===== src/rtl/fifo_stream_reader.sv =====
// fifo_stream_reader: drains a fixed-length packet from a FIFO read port
// into a valid/ready stream with last framing, via a 2-entry skid buffer.
module fifo_stream_reader #(
    parameter int DATA_WIDTH = 32,
    parameter int LEN_WIDTH  = 16
) (
    input  logic                  clk_i,
    input  logic                  rst_i,
    input  logic                  flush_i,
    input  logic                  start_i,
    input  logic [LEN_WIDTH-1:0]  pkt_len_i,
    output logic                  busy_o,
    output logic                  done_o,
    input  logic                  fifo_empty_i,
    input  logic [DATA_WIDTH-1:0] fifo_dat_i,
    output logic                  fifo_pop_o,
    output logic                  valid_o,
    input  logic                  ready_i,
    output logic [DATA_WIDTH-1:0] dat_o,
    output logic                  last_o
);

    typedef enum logic {IDLE, RUN} state_t;

    state_t                state_q;
    logic [LEN_WIDTH-1:0]  len_q;
    logic [LEN_WIDTH-1:0]  fetched_q;
    logic                  done_q;

    logic [1:0]            cnt_q, cnt_d;
    logic [DATA_WIDTH-1:0] buf0_q, buf0_d;
    logic [DATA_WIDTH-1:0] buf1_q, buf1_d;
    logic                  last0_q, last0_d;
    logic                  last1_q, last1_d;

    logic pop;
    logic hs;
    logic push_last;

    // Pop only needs free buffer space; the sink's ready never gates it.
    assign pop = (state_q == RUN) & ~fifo_empty_i & (fetched_q < len_q)
               & ~cnt_q[1] & ~flush_i & ~rst_i;
    assign hs        = (cnt_q != 2'd0) & ready_i;
    assign push_last = (fetched_q == len_q - LEN_WIDTH'(1));

    assign busy_o     = (state_q == RUN);
    assign done_o     = done_q;
    assign fifo_pop_o = pop;
    assign valid_o    = (cnt_q != 2'd0);
    assign dat_o      = buf0_q;
    assign last_o     = last0_q;

    // Buffer next state: entry 0 is always the oldest word.
    always_comb begin
        cnt_d   = cnt_q;
        buf0_d  = buf0_q;
        buf1_d  = buf1_q;
        last0_d = last0_q;
        last1_d = last1_q;
        case (cnt_q)
            2'd0: begin
                if (pop) begin
                    buf0_d  = fifo_dat_i;
                    last0_d = push_last;
                    cnt_d   = 2'd1;
                end
            end
            2'd1: begin
                if (pop && hs) begin
                    buf0_d  = fifo_dat_i;
                    last0_d = push_last;
                end else if (pop) begin
                    buf1_d  = fifo_dat_i;
                    last1_d = push_last;
                    cnt_d   = 2'd2;
                end else if (hs) begin
                    last0_d = 1'b0;
                    cnt_d   = 2'd0;
                end
            end
            default: begin
                if (hs) begin
                    buf0_d  = buf1_q;
                    last0_d = last1_q;
                    cnt_d   = 2'd1;
                end
            end
        endcase
        if (flush_i) begin
            cnt_d   = 2'd0;
            buf0_d  = '0;
            last0_d = 1'b0;
        end
    end

    // Buffer registers.
    always_ff @(posedge clk_i) begin
        if (rst_i) begin
            cnt_q   <= 2'd0;
            buf0_q  <= '0;
            buf1_q  <= '0;
            last0_q <= 1'b0;
            last1_q <= 1'b0;
        end else begin
            cnt_q   <= cnt_d;
            buf0_q  <= buf0_d;
            buf1_q  <= buf1_d;
            last0_q <= last0_d;
            last1_q <= last1_d;
        end
    end

    // Packet FSM: length latch, fetch counter and done pulse.
    always_ff @(posedge clk_i) begin
        if (rst_i) begin
            state_q   <= IDLE;
            len_q     <= '0;
            fetched_q <= '0;
            done_q    <= 1'b0;
        end else begin
            done_q <= 1'b0;
            if (flush_i) begin
                state_q <= IDLE;
            end else begin
                case (state_q)
                    IDLE: begin
                        if (start_i && pkt_len_i != '0) begin
                            state_q   <= RUN;
                            len_q     <= pkt_len_i;
                            fetched_q <= '0;
                        end
                    end
                    default: begin
                        if (pop) fetched_q <= fetched_q + LEN_WIDTH'(1);
                        if (hs && last0_q) begin
                            state_q <= IDLE;
                            done_q  <= 1'b1;
                        end
                    end
                endcase
            end
        end
    end

endmodule


===== config.mk =====
export PLATFORM = asap7
export DESIGN_NAME = fifo_stream_reader
export DESIGN_NICKNAME = d
export VERILOG_FILES = /design/src/rtl/fifo_stream_reader.sv
export SDC_FILE = /design/constraint.sdc
export NUM_CORES = 1
export LEC_CHECK = 0
export BUFFER_PORTS_ARGS = -buffer_cell BUFx2_ASAP7_75t_R
export CAP_MARGIN = 20
export CELL_PAD_IN_SITES_DETAIL_PLACEMENT = 0
export CELL_PAD_IN_SITES_GLOBAL_PLACEMENT = 2
export CORE_UTILIZATION = 35
export CORNER = WC
export CTS_BUF_LIST = BUFx8_ASAP7_75t_R
export DETAILED_ROUTE_END_ITERATION = 12
export PLACE_DENSITY_LB_ADDON = 0.1
export SLEW_MARGIN = 30
export SYNTH_ARGS = -nofsm -noshare
export SYNTH_HDL_FRONTEND = slang
export SYNTH_SLANG_ARGS = --single-unit

===== constraint.sdc =====
# times in ps, capacitances in fF
create_clock -name clk_i -period 575 [get_ports clk_i]
set_input_delay 115 -clock clk_i [delete_from_list [all_inputs] [get_ports clk_i]]
set_output_delay 115 -clock clk_i [all_outputs]
set_load 2 [all_outputs]

Word-level counts from Yosys, hierarchy flattened
Cells that the tools add are included.

Output and inout port bits: 37. Bits in registers: 102.

$add $sub $neg: 2. Reductions and logical operators: 16. Eq/ne operators: 9. Mux-type cells: 23. Order comparisons: 1. Bitwise logic cells: 12.

Operator list (count): $mux W32 (3); $pmux W32 S2 (1); $mux W16 (3); $add A16 B1 Y16 const B (1); $eq A16 B16 Y1 (1); $lt A16 B16 Y1 (1); $reduce_bool A16 Y1 (1); $sub A16 B1 Y16 const B (1); $reduce_and A3 Y1 (4); $mux W2 (5); $mux W1 (9); $ne A3 B3 Y1 const B (3); $reduce_and A4 Y1 (2); $and A1 B1 Y1 (6); $ne A2 B2 Y1 const B (3); $not A1 Y1 (6); $pmux W2 S2 (1); $reduce_bool A2 Y1 (2); $logic_and A1 B1 Y1 (3); $reduce_bool A3 Y1 (1); $reduce_or A3 Y1 (1); $eq A2 B1 Y1 const B (1); $logic_not A2 Y1 (1); $ne A2 B1 Y1 const B (1); other kinds (2) (2).

Depth between registers and ports, before layout
Gate-level depths: netlist of run 1.

Depth in word-level cells: 9. Depth in mapped cells: 12. Mapped depth without buffers: 8.

Worst setup path before layout of run 1
Ideal clock, no wire load.

Path kind: flip-flop to flip-flop. From: reg len_q[2]. To: reg buf1_q[16]. Setup time: 27.6 ps. Cell stages (with the launch flop): 12. Slack: -13.0 ps. Arrival time: 560.4 ps. Cell sequence: DFFHQNx1 > XNOR2x2 > AND2x2 > AO32x1 > AO32x1 > OA21x2 > OR4x1 > BUFx6f > BUFx6f > NAND2x1 > OA211x2 > BUFx2.

Cells in the longest elaborated chain, start to end: 8.

RTL lines: start: declaration (line 26) `logic [LEN_WIDTH-1:0] len_q;`; start signal: assignment (line 129) `len_q <= pkt_len_i;`; $lt A16 B16 Y1 * (line 41) `assign pop = (state_q == RUN) & ~fifo_empty_i & (fetched_q < len_q)`; $and A1 B1 Y1 * (line 41); $and A1 B1 Y1 * (3 in a row) (line 42) `& ~cnt_q[1] & ~flush_i & ~rst_i;`; $logic_and A1 B1 Y1 (line 69) `if (pop && hs) begin`; $not A1 Y1 (no line); $reduce_and A3 Y1 (no line) *; end signal: assignment (line 107) `buf1_q <= buf1_d;`; end: declaration (line 32) `logic [DATA_WIDTH-1:0] buf1_q, buf1_d;`.

Every way passes the cells marked *; elsewhere a longest branch is shown, timed or not. A chain may end at the register's enable or synchronous reset.

Final worst setup path of run 1
From: reg len_q[2]. To: out fifo_pop_o.

Cells in the longest elaborated chain, start to end: 5.

RTL lines: $lt A16 B16 Y1 (line 41); $and A1 B1 Y1 (line 41); $and A1 B1 Y1 (3 in a row) (line 42); end: declaration (line 16) `output logic fifo_pop_o,`.

Every way passes these cells.

==> summary.md, run 1 <==
| Metric | Value |
|---|---|
| Die Footprint | 319.2 um2 |
| CP Cell Sequence | XNOR2x2, AND2x2, AO32x1, AO32x1, BUFx3, OAI21x1, AND2x2, BUFx6f |
| Pwr Density | 3482 nW/um2 |
| Core area | 247.8 um2 |
| Ant diodes | 0 |
| MaxCap Viol Count | 0 |
| Largest stage delay on the critical path | 89 ps |
| CP arrival | 482 ps |
| Via count | 6,485 |
| CTS buffer count | 9 |
| Failing checks | setup timing |
| CP Buf/Inv Count | 2 |
| Register area share after synthesis | 0.3376 |
| Netlist cell types | 36 |
| Post-synthesis async set-or-reset flop share | 0 |
| Outcome | complete, but fails checks |
| Synth top area share | 0.3376 |
| First-pass iteration count of the detailed router | 4 |
| Cells after synthesis | 728 |
| Reg area | 29.77 um2 |
| Final Hold Fails | 0 |
| Vias/cell | 7.057 |
| Clock Sink Count | 102 |
| Routed Antenna Nets | 0 |
| Area grow syn2layout | 13.07% |
| Fin crit period | 596.5 ps |
| DRC viols | 0 |
| Setup TNS | -407.8 ps |
| Clock-pin slew on the worst setup and hold paths | 34 ps |
| Number of register bits inferred by synthesis | 102 |
| Rows | 58 |
| M3 wire length | 981 um |
| Max_slew headroom | 0.3589 |
| Root Buffer | BUFx8 |
| Fillers | 1,266 |
| HPWL Detailed | 1.520 mm |
| Port Buffers | 90 |
| Die Ht | 17.87 um |
| CP Capture Type | output pin |
| HP Class | input port to flop |
| Mapped Nets | 782 |
| RSZ-0062 raised after global routing | true |
| Synth Warn # | 1 |
| DR iter-0 viols | 144 |
| Combinational power share | 0.168 |
| Critical path data required time | 460 ps |
| Share of cells above drive strength 1 | 0.4184 |
| Critical Path Slowest Stage Cell | DFFHQNx1 |
| Drt wl/cell | 2.305 um |
| Clock Power Share | 0.340 |
| Sequential Power Share | 0.492 |
| Total power | 0.0003469 W |
| Routed WL | 2.118 mm |
| Synth top area cells | DFFHQNx1 (34%), NAND2x1 (9.2%), BUFx2 (7.9%) |
| Synth Flop Type | DFFHQNx1 |
| Worst Skew | 6.162 ps |
| Syn_area_per_cell | 0.1210 um2 |
| Initial Utilization | 0.3556 |
| Routed length on M4 | 137 um |
| Nets | 852 |
| VDD IR max | 1.200 mV |
| First-pass GRT wire length | 3.188 mm |
| Largest net degree at the start of global routing | 68 |
| Psw | 0.00009546 W |
| CTS max path bufs | 2 |
| Skew-Pair Late Insertion Delay | 81 ps |
| H-tree depth | 3 |
| Overall Global Routing Usage | 0.07850 |
| Gpl congestion | 0.5500 |
| LEAKAGE | 1361 nW |
| Number of I/O pins | 91 |
| Sw Ratio | 0.2752 |
| Setup Viol. Count Final | 32 |
| Synthesized area | 88.11 um2 |
| TritonCTS clock tree | built |
| Number of global-route vias before repair | 6,008 |
| Grt total ovfl | 0 |
| WHS | 81.83 ps |
| Tcrit/Tclk final | 1.037 |
| Final WS setup | -21.51 ps |
| Area occupied by multi-input gates | 47.04 um2 |
| CP max FO | 2 |
| Hold Buf Count CTS | 0 |
| Crit path launch type | flop |
| Cell family with most CP delay | compound AO/OA/AOI/OAI gates |
| Biggest area consumer among synthesized cells | DFFHQNx1 |
| Slew at the pin closest to its max-slew limit | 205.1 ps |
| Kind of critical path | flop to output pin |
| Slew Viols, Final | 0 |
| M2 WL | 947 um |
| P_int | 0.0002501 W |
| Top layer in use | M5 |
| Fmax | 1.676 GHz |
| Die W | 17.87 um |
placed cells by master, fill, tap and decap left out, types with 7 or more instances in the layout:
| cell type | count |
|---|---|
| BUFx8 | 10 |
| AND3x1 | 18 |
| OR4x1 | 35 |
| OA21x2 | 42 |
| OR3x1 | 52 |
| OA211x2 | 53 |
| BUFx2 | 148 |
| INVx1 | 68 |
| OR2x2 | 7 |
| AND2x2 | 18 |
| DFFHQNx1 | 101 |
| OAI21x1 | 39 |
| AOI21x1 | 8 |
| NAND2x1 | 92 |
| XNOR2x2 | 16 |
| NOR2x1 | 8 |
| AND4x1 | 7 |
| AO21x1 | 12 |
| BUFx6f | 7 |
path summary, 6_finish.rpt:
| kind | slack (ps) | depth (start not counted) | start | endpoint |
|---|---|---|---|---|
| max | -22 | 8 | len_q[2] | fifo_pop_o |
| min | 82 | 2 | fifo_dat_i[12] | buf1_q[12] |
| max reg2reg | -17 | 10 | len_q[2] | buf1_q[24] |
| min reg2reg | 90 | 2 | last_o | done_o |
area by class of cell:
type,count,area share
multi-input combinational,448,0.4721
sequential,102,0.2988
timing repair buffer,167,0.1379
tap,116,0.03395
inverter,70,0.03103
clock buffer,10,0.01756
clock inverter,6,0.008635
power groups by stage:
stage / Combinational, W / Sequential [W] / Clock (W)
floorplan: 0.0000424 / 0.000176 / 0
global placement: 0.0000542 / 0.000177 / 0
detailed placement: 0.0000550 / 0.000177 / 0
CTS: 0.0000565 / 0.000171 / 0.000120
global route: 0.0000612 / 0.000171 / 0.000125
finish: 0.0000582 / 0.000171 / 0.000118
cell usage after synthesis (12+ instances only):
cell type and number:
DFFHQNx1 102, BUFx2 95, NAND2x1 93, INVx1 69, OA211x2 53, OR3x1 52, OA21x2 42, OAI21x1 39
OR4x1 36, AND2x2 18, AND3x1 18, XNOR2x2 16, AO21x1 12
logic make-up (layout without fill, tap and decap cells):
group / count (synthesis) / count (layout) / share of synthesized area
simple gates: 254 / 254 / 0.2661
buf+inv: 178 / 253 / 0.1297
compound gates: 171 / 171 / 0.2246
flops: 102 / 102 / 0.3376
xor+xnor: 22 / 22 / 0.04054
fa+ha+maj: 1 / 1 / 0.001489
routing by layer:
metal | global-route usage | up-vias
M7 | 0 | -
M2 | 0.1978 | 3601
M6 | 0 | 0
M4 | 0.01924 | 45
M1 | - | 2585
M3 | 0.1462 | 254
M5 | 0.02190 | 0
through the flow:
stage | util | instances | worst slack [ps] | instance area, um2
after floorplan | - | 728 | -6.454 | 88.43
after global placement | 0.3799 | 880 | -5.523 | 94.13
after detailed placement | 0.3813 | 882 | -10.54 | 94.48
after CTS | 0.3947 | 906 | -26.91 | 97.79
after global routing | 0.4021 | 919 | -37.87 | 99.63
final | 0.4021 | 919 | -21.51 | 99.63
repair_timing:
action	in CTS	in global routing
pin swaps	6	5
setup buffers	8	9
setup endpoints to repair	1	61
resized for setup	5	18
cloned	0	2
sequential cells by signal, summed over array words and instances (netlist names):
signal,count
last1_q,1
last_o,1
done_o,1
dat_o,32
len_q,16
cnt_q,2
busy_o,1
fetched_q,16
buf1_q,32
Power figures use the tool's default switching activity.
==> run 2: changes to the inputs <==
--- a/config.mk
+++ b/config.mk
@@ -9,7 +9,7 @@
 export CAP_MARGIN = 20
 export CELL_PAD_IN_SITES_DETAIL_PLACEMENT = 0
 export CELL_PAD_IN_SITES_GLOBAL_PLACEMENT = 2
-export CORE_UTILIZATION = 35
+export CORE_UTILIZATION = 38
 export CORNER = WC
 export CTS_BUF_LIST = BUFx8_ASAP7_75t_R
 export DETAILED_ROUTE_END_ITERATION = 12
==> constraint.sdc (replaced) <==
# times in ps, capacitances in fF
create_clock -name clk_i -period 650 [get_ports clk_i]
set_input_delay 130 -clock clk_i [delete_from_list [all_inputs] [get_ports clk_i]]
set_output_delay 130 -clock clk_i [all_outputs]
set_load 2 [all_outputs]
==> run 2 against run 1 <==
The flow now finishes without violations. Via count shrank 4.1%. Non-clock buffer count decreased by 49. Clock-buffer cell count decreased by 1. Critical path type unchanged. Largest cell class unchanged. Highest routed layer unchanged.
==> summary.md, run 2 (synthesis gave the netlist of run 1 again) <==
| Metric | Value |
|---|---|
| VDD IR max | 1.424 mV |
| Max_slew headroom | 0.3397 |
| Die Ht | 17.23 um |
| Vias/cell | 7.182 |
| Grt total ovfl | 0 |
| M2 WL | 847 um |
| First-pass GRT wire length | 3.030 mm |
| Overall Global Routing Usage | 0.07901 |
| Fin crit period | 628.5 ps |
| Critical Path Slowest Stage Cell | DFFHQNx1 |
| RSZ-0062 raised after global routing | false |
| Nets | 803 |
| Crit path launch type | flop |
| Worst Skew | 7.379 ps |
| CP arrival | 499 ps |
| Routed Antenna Nets | 0 |
| Skew-Pair Late Insertion Delay | 82 ps |
| Most Frequent Cell on Critical Path | AND2x2 |
| Drt wl/cell | 2.232 um |
| CP Cell Sequence | XNOR2x2, AND2x2, AO32x1, AO221x2, INVx2, AND2x2, BUFx2 |
| Via count | 6,220 |
| DR iter-0 viols | 110 |
| MaxCap Viol Count | 0 |
| Post-Place Cell Area | 91.37 um2 |
| Slew Viols, Final | 0 |
| Clock-pin slew on the worst setup and hold paths | 34 ps |
| Hold Buf Count CTS | 0 |
| H-tree depth | 3 |
| LEAKAGE | 1245 nW |
| Area grow syn2layout | 7.645% |
| Most frequent cells in the layout | BUFx2 (109), DFFHQNx1 (101), NAND2x1 (93) |
| Core area | 229.4 um2 |
| CTS max path bufs | 2 |
| Ant diodes | 0 |
| Largest stage delay on the critical path | 102 ps |
| Kind of critical path | flop to output pin |
| Slew at the pin closest to its max-slew limit | 211.3 ps |
| CP Capture Type | output pin |
| Die W | 17.23 um |
| Post-Layout Cell Count | 866 |
| Final Core Density | 0.4134 |
| HP Class | flop to flop |
| Gpl congestion | 0.5416 |
| First-pass iteration count of the detailed router | 4 |
| FF-to-FF path depth | 9 |
| Tcrit/Tclk final | 0.9669 |
| Fmax | 1.591 GHz |
| Reg-to-reg endpoint | buf1_q[24] |
| Routed length on M4 | 134 um |
| Worst setup endpoint | fifo_pop_o |
| Fillers | 1,170 |
| Pwr Density | 3153 nW/um2 |
| Critical path data required time | 520 ps |
| Number of I/O pins | 91 |
| FF-to-FF Start | len_q[2] |
| R2R Setup Slk | 40 ps |
| Final instance area | 94.84 um2 |
| Setup TNS | 0 ps |
| Outcome | finished clean |
| Port Buffers | 90 |
| Root Buffer | BUFx8 |
| DRC viols | 0 |
| Clock Sink Count | 102 |
| Die Footprint | 296.7 um2 |
| Commonest non-fill, non-tap cell in the layout | BUFx2 |
| Routed WL | 1.933 mm |
| Number of global-route vias before repair | 5,842 |
| CTS buffer count | 9 |
| TritonCTS clock tree | built |
| Placed cells | 843 |
| HPWL Detailed | 1.352 mm |
| Final Hold Fails | 0 |
| Largest net degree at the start of global routing | 68 |
| CP Launch Point | len_q[10] |
| M3 wire length | 897 um |
| Rows | 56 |
| Initial Utilization | 0.3840 |
| CP max FO | 6 |
| Setup Viol. Count Final | 0 |
| Share of cells above drive strength 1 | 0.3780 |
[run 2: worst max-delay path: cells and delay by family, from the launching register on]
kind	cells	cell delay, ps
AOI/OAI and AO/OA	2	115
DFF	1	102
and+or+nand+nor	2	72
xor gates and xnor gates	1	70
buffers and inverters	2	58
[run 2: cell type report]
| cell class | instances | area (um2) | area share |
|---|---|---|---|
| Multi-Input combinational cell | 448 | 46.95 | 0.4950 |
| Sequential cell | 102 | 29.77 | 0.3139 |
| Timing Repair Buffer | 118 | 8.821 | 0.09301 |
| Tap cell | 112 | 3.266 | 0.03444 |
| Inverter | 70 | 3.106 | 0.03274 |
| Clock buffer | 9 | 1.575 | 0.01660 |
| Clock inverter | 7 | 1.356 | 0.01430 |
[run 2: metrics by stage]
| step | hold WS, ps | setup WS (ps) | power [W] |
|---|---|---|---|
| global route | 91.17 | 2.537 | 0.0003074 |
| global placement | 92.97 | 37.82 | 0.0002014 |
| CTS | 93.66 | 0.7606 | 0.0003012 |
| floorplan | 86.82 | 62.03 | 0.0001938 |
| finish | 93.81 | 21.49 | 0.0002991 |
| detailed placement | 93.99 | 29.65 | 0.0002015 |
[run 2: what timing repair did]
item | in CTS | in global routing
resized for setup | 0 | 2
endpoints found under the setup margin | 1 | 1
setup buffers | 2 | 5
endpoints found under the hold margin | 0 | 0
pin swaps | 0 | 1
[run 2: power breakdown]
part | internal, W | switching (W) | total [W]
Sequential | 0.000148 | 0.00000291 | 0.000152
Combinational | 0.0000222 | 0.0000212 | 0.0000444
Clock | 0.0000434 | 0.0000596 | 0.000103
[run 2: metal layers]
metal | GRT usage | up-vias | part of all wire
M1 | - | 2487 | -
M2 | 0.1892 | 3404 | 0.44
M3 | 0.1521 | 279 | 0.46
M4 | 0.02353 | 50 | 0.069
M5 | 0.02097 | 0 | 0.028
M6 | 0 | 0 | 0
M7 | 0 | - | 0
[run 2: worst min path at each step]
stage,from,end,cells after the start
6_report,fetched_q[4],fetched_q[4],1
5_1_grt,pkt_len_i[0],len_q[0],2
4_1_cts,pkt_len_i[3],len_q[3],2
3_5_place_dp,fetched_q[4],fetched_q[4],1
3_3_place_gp,fetched_q[4],fetched_q[4],1
2_1_floorplan,last_o,done_o,2
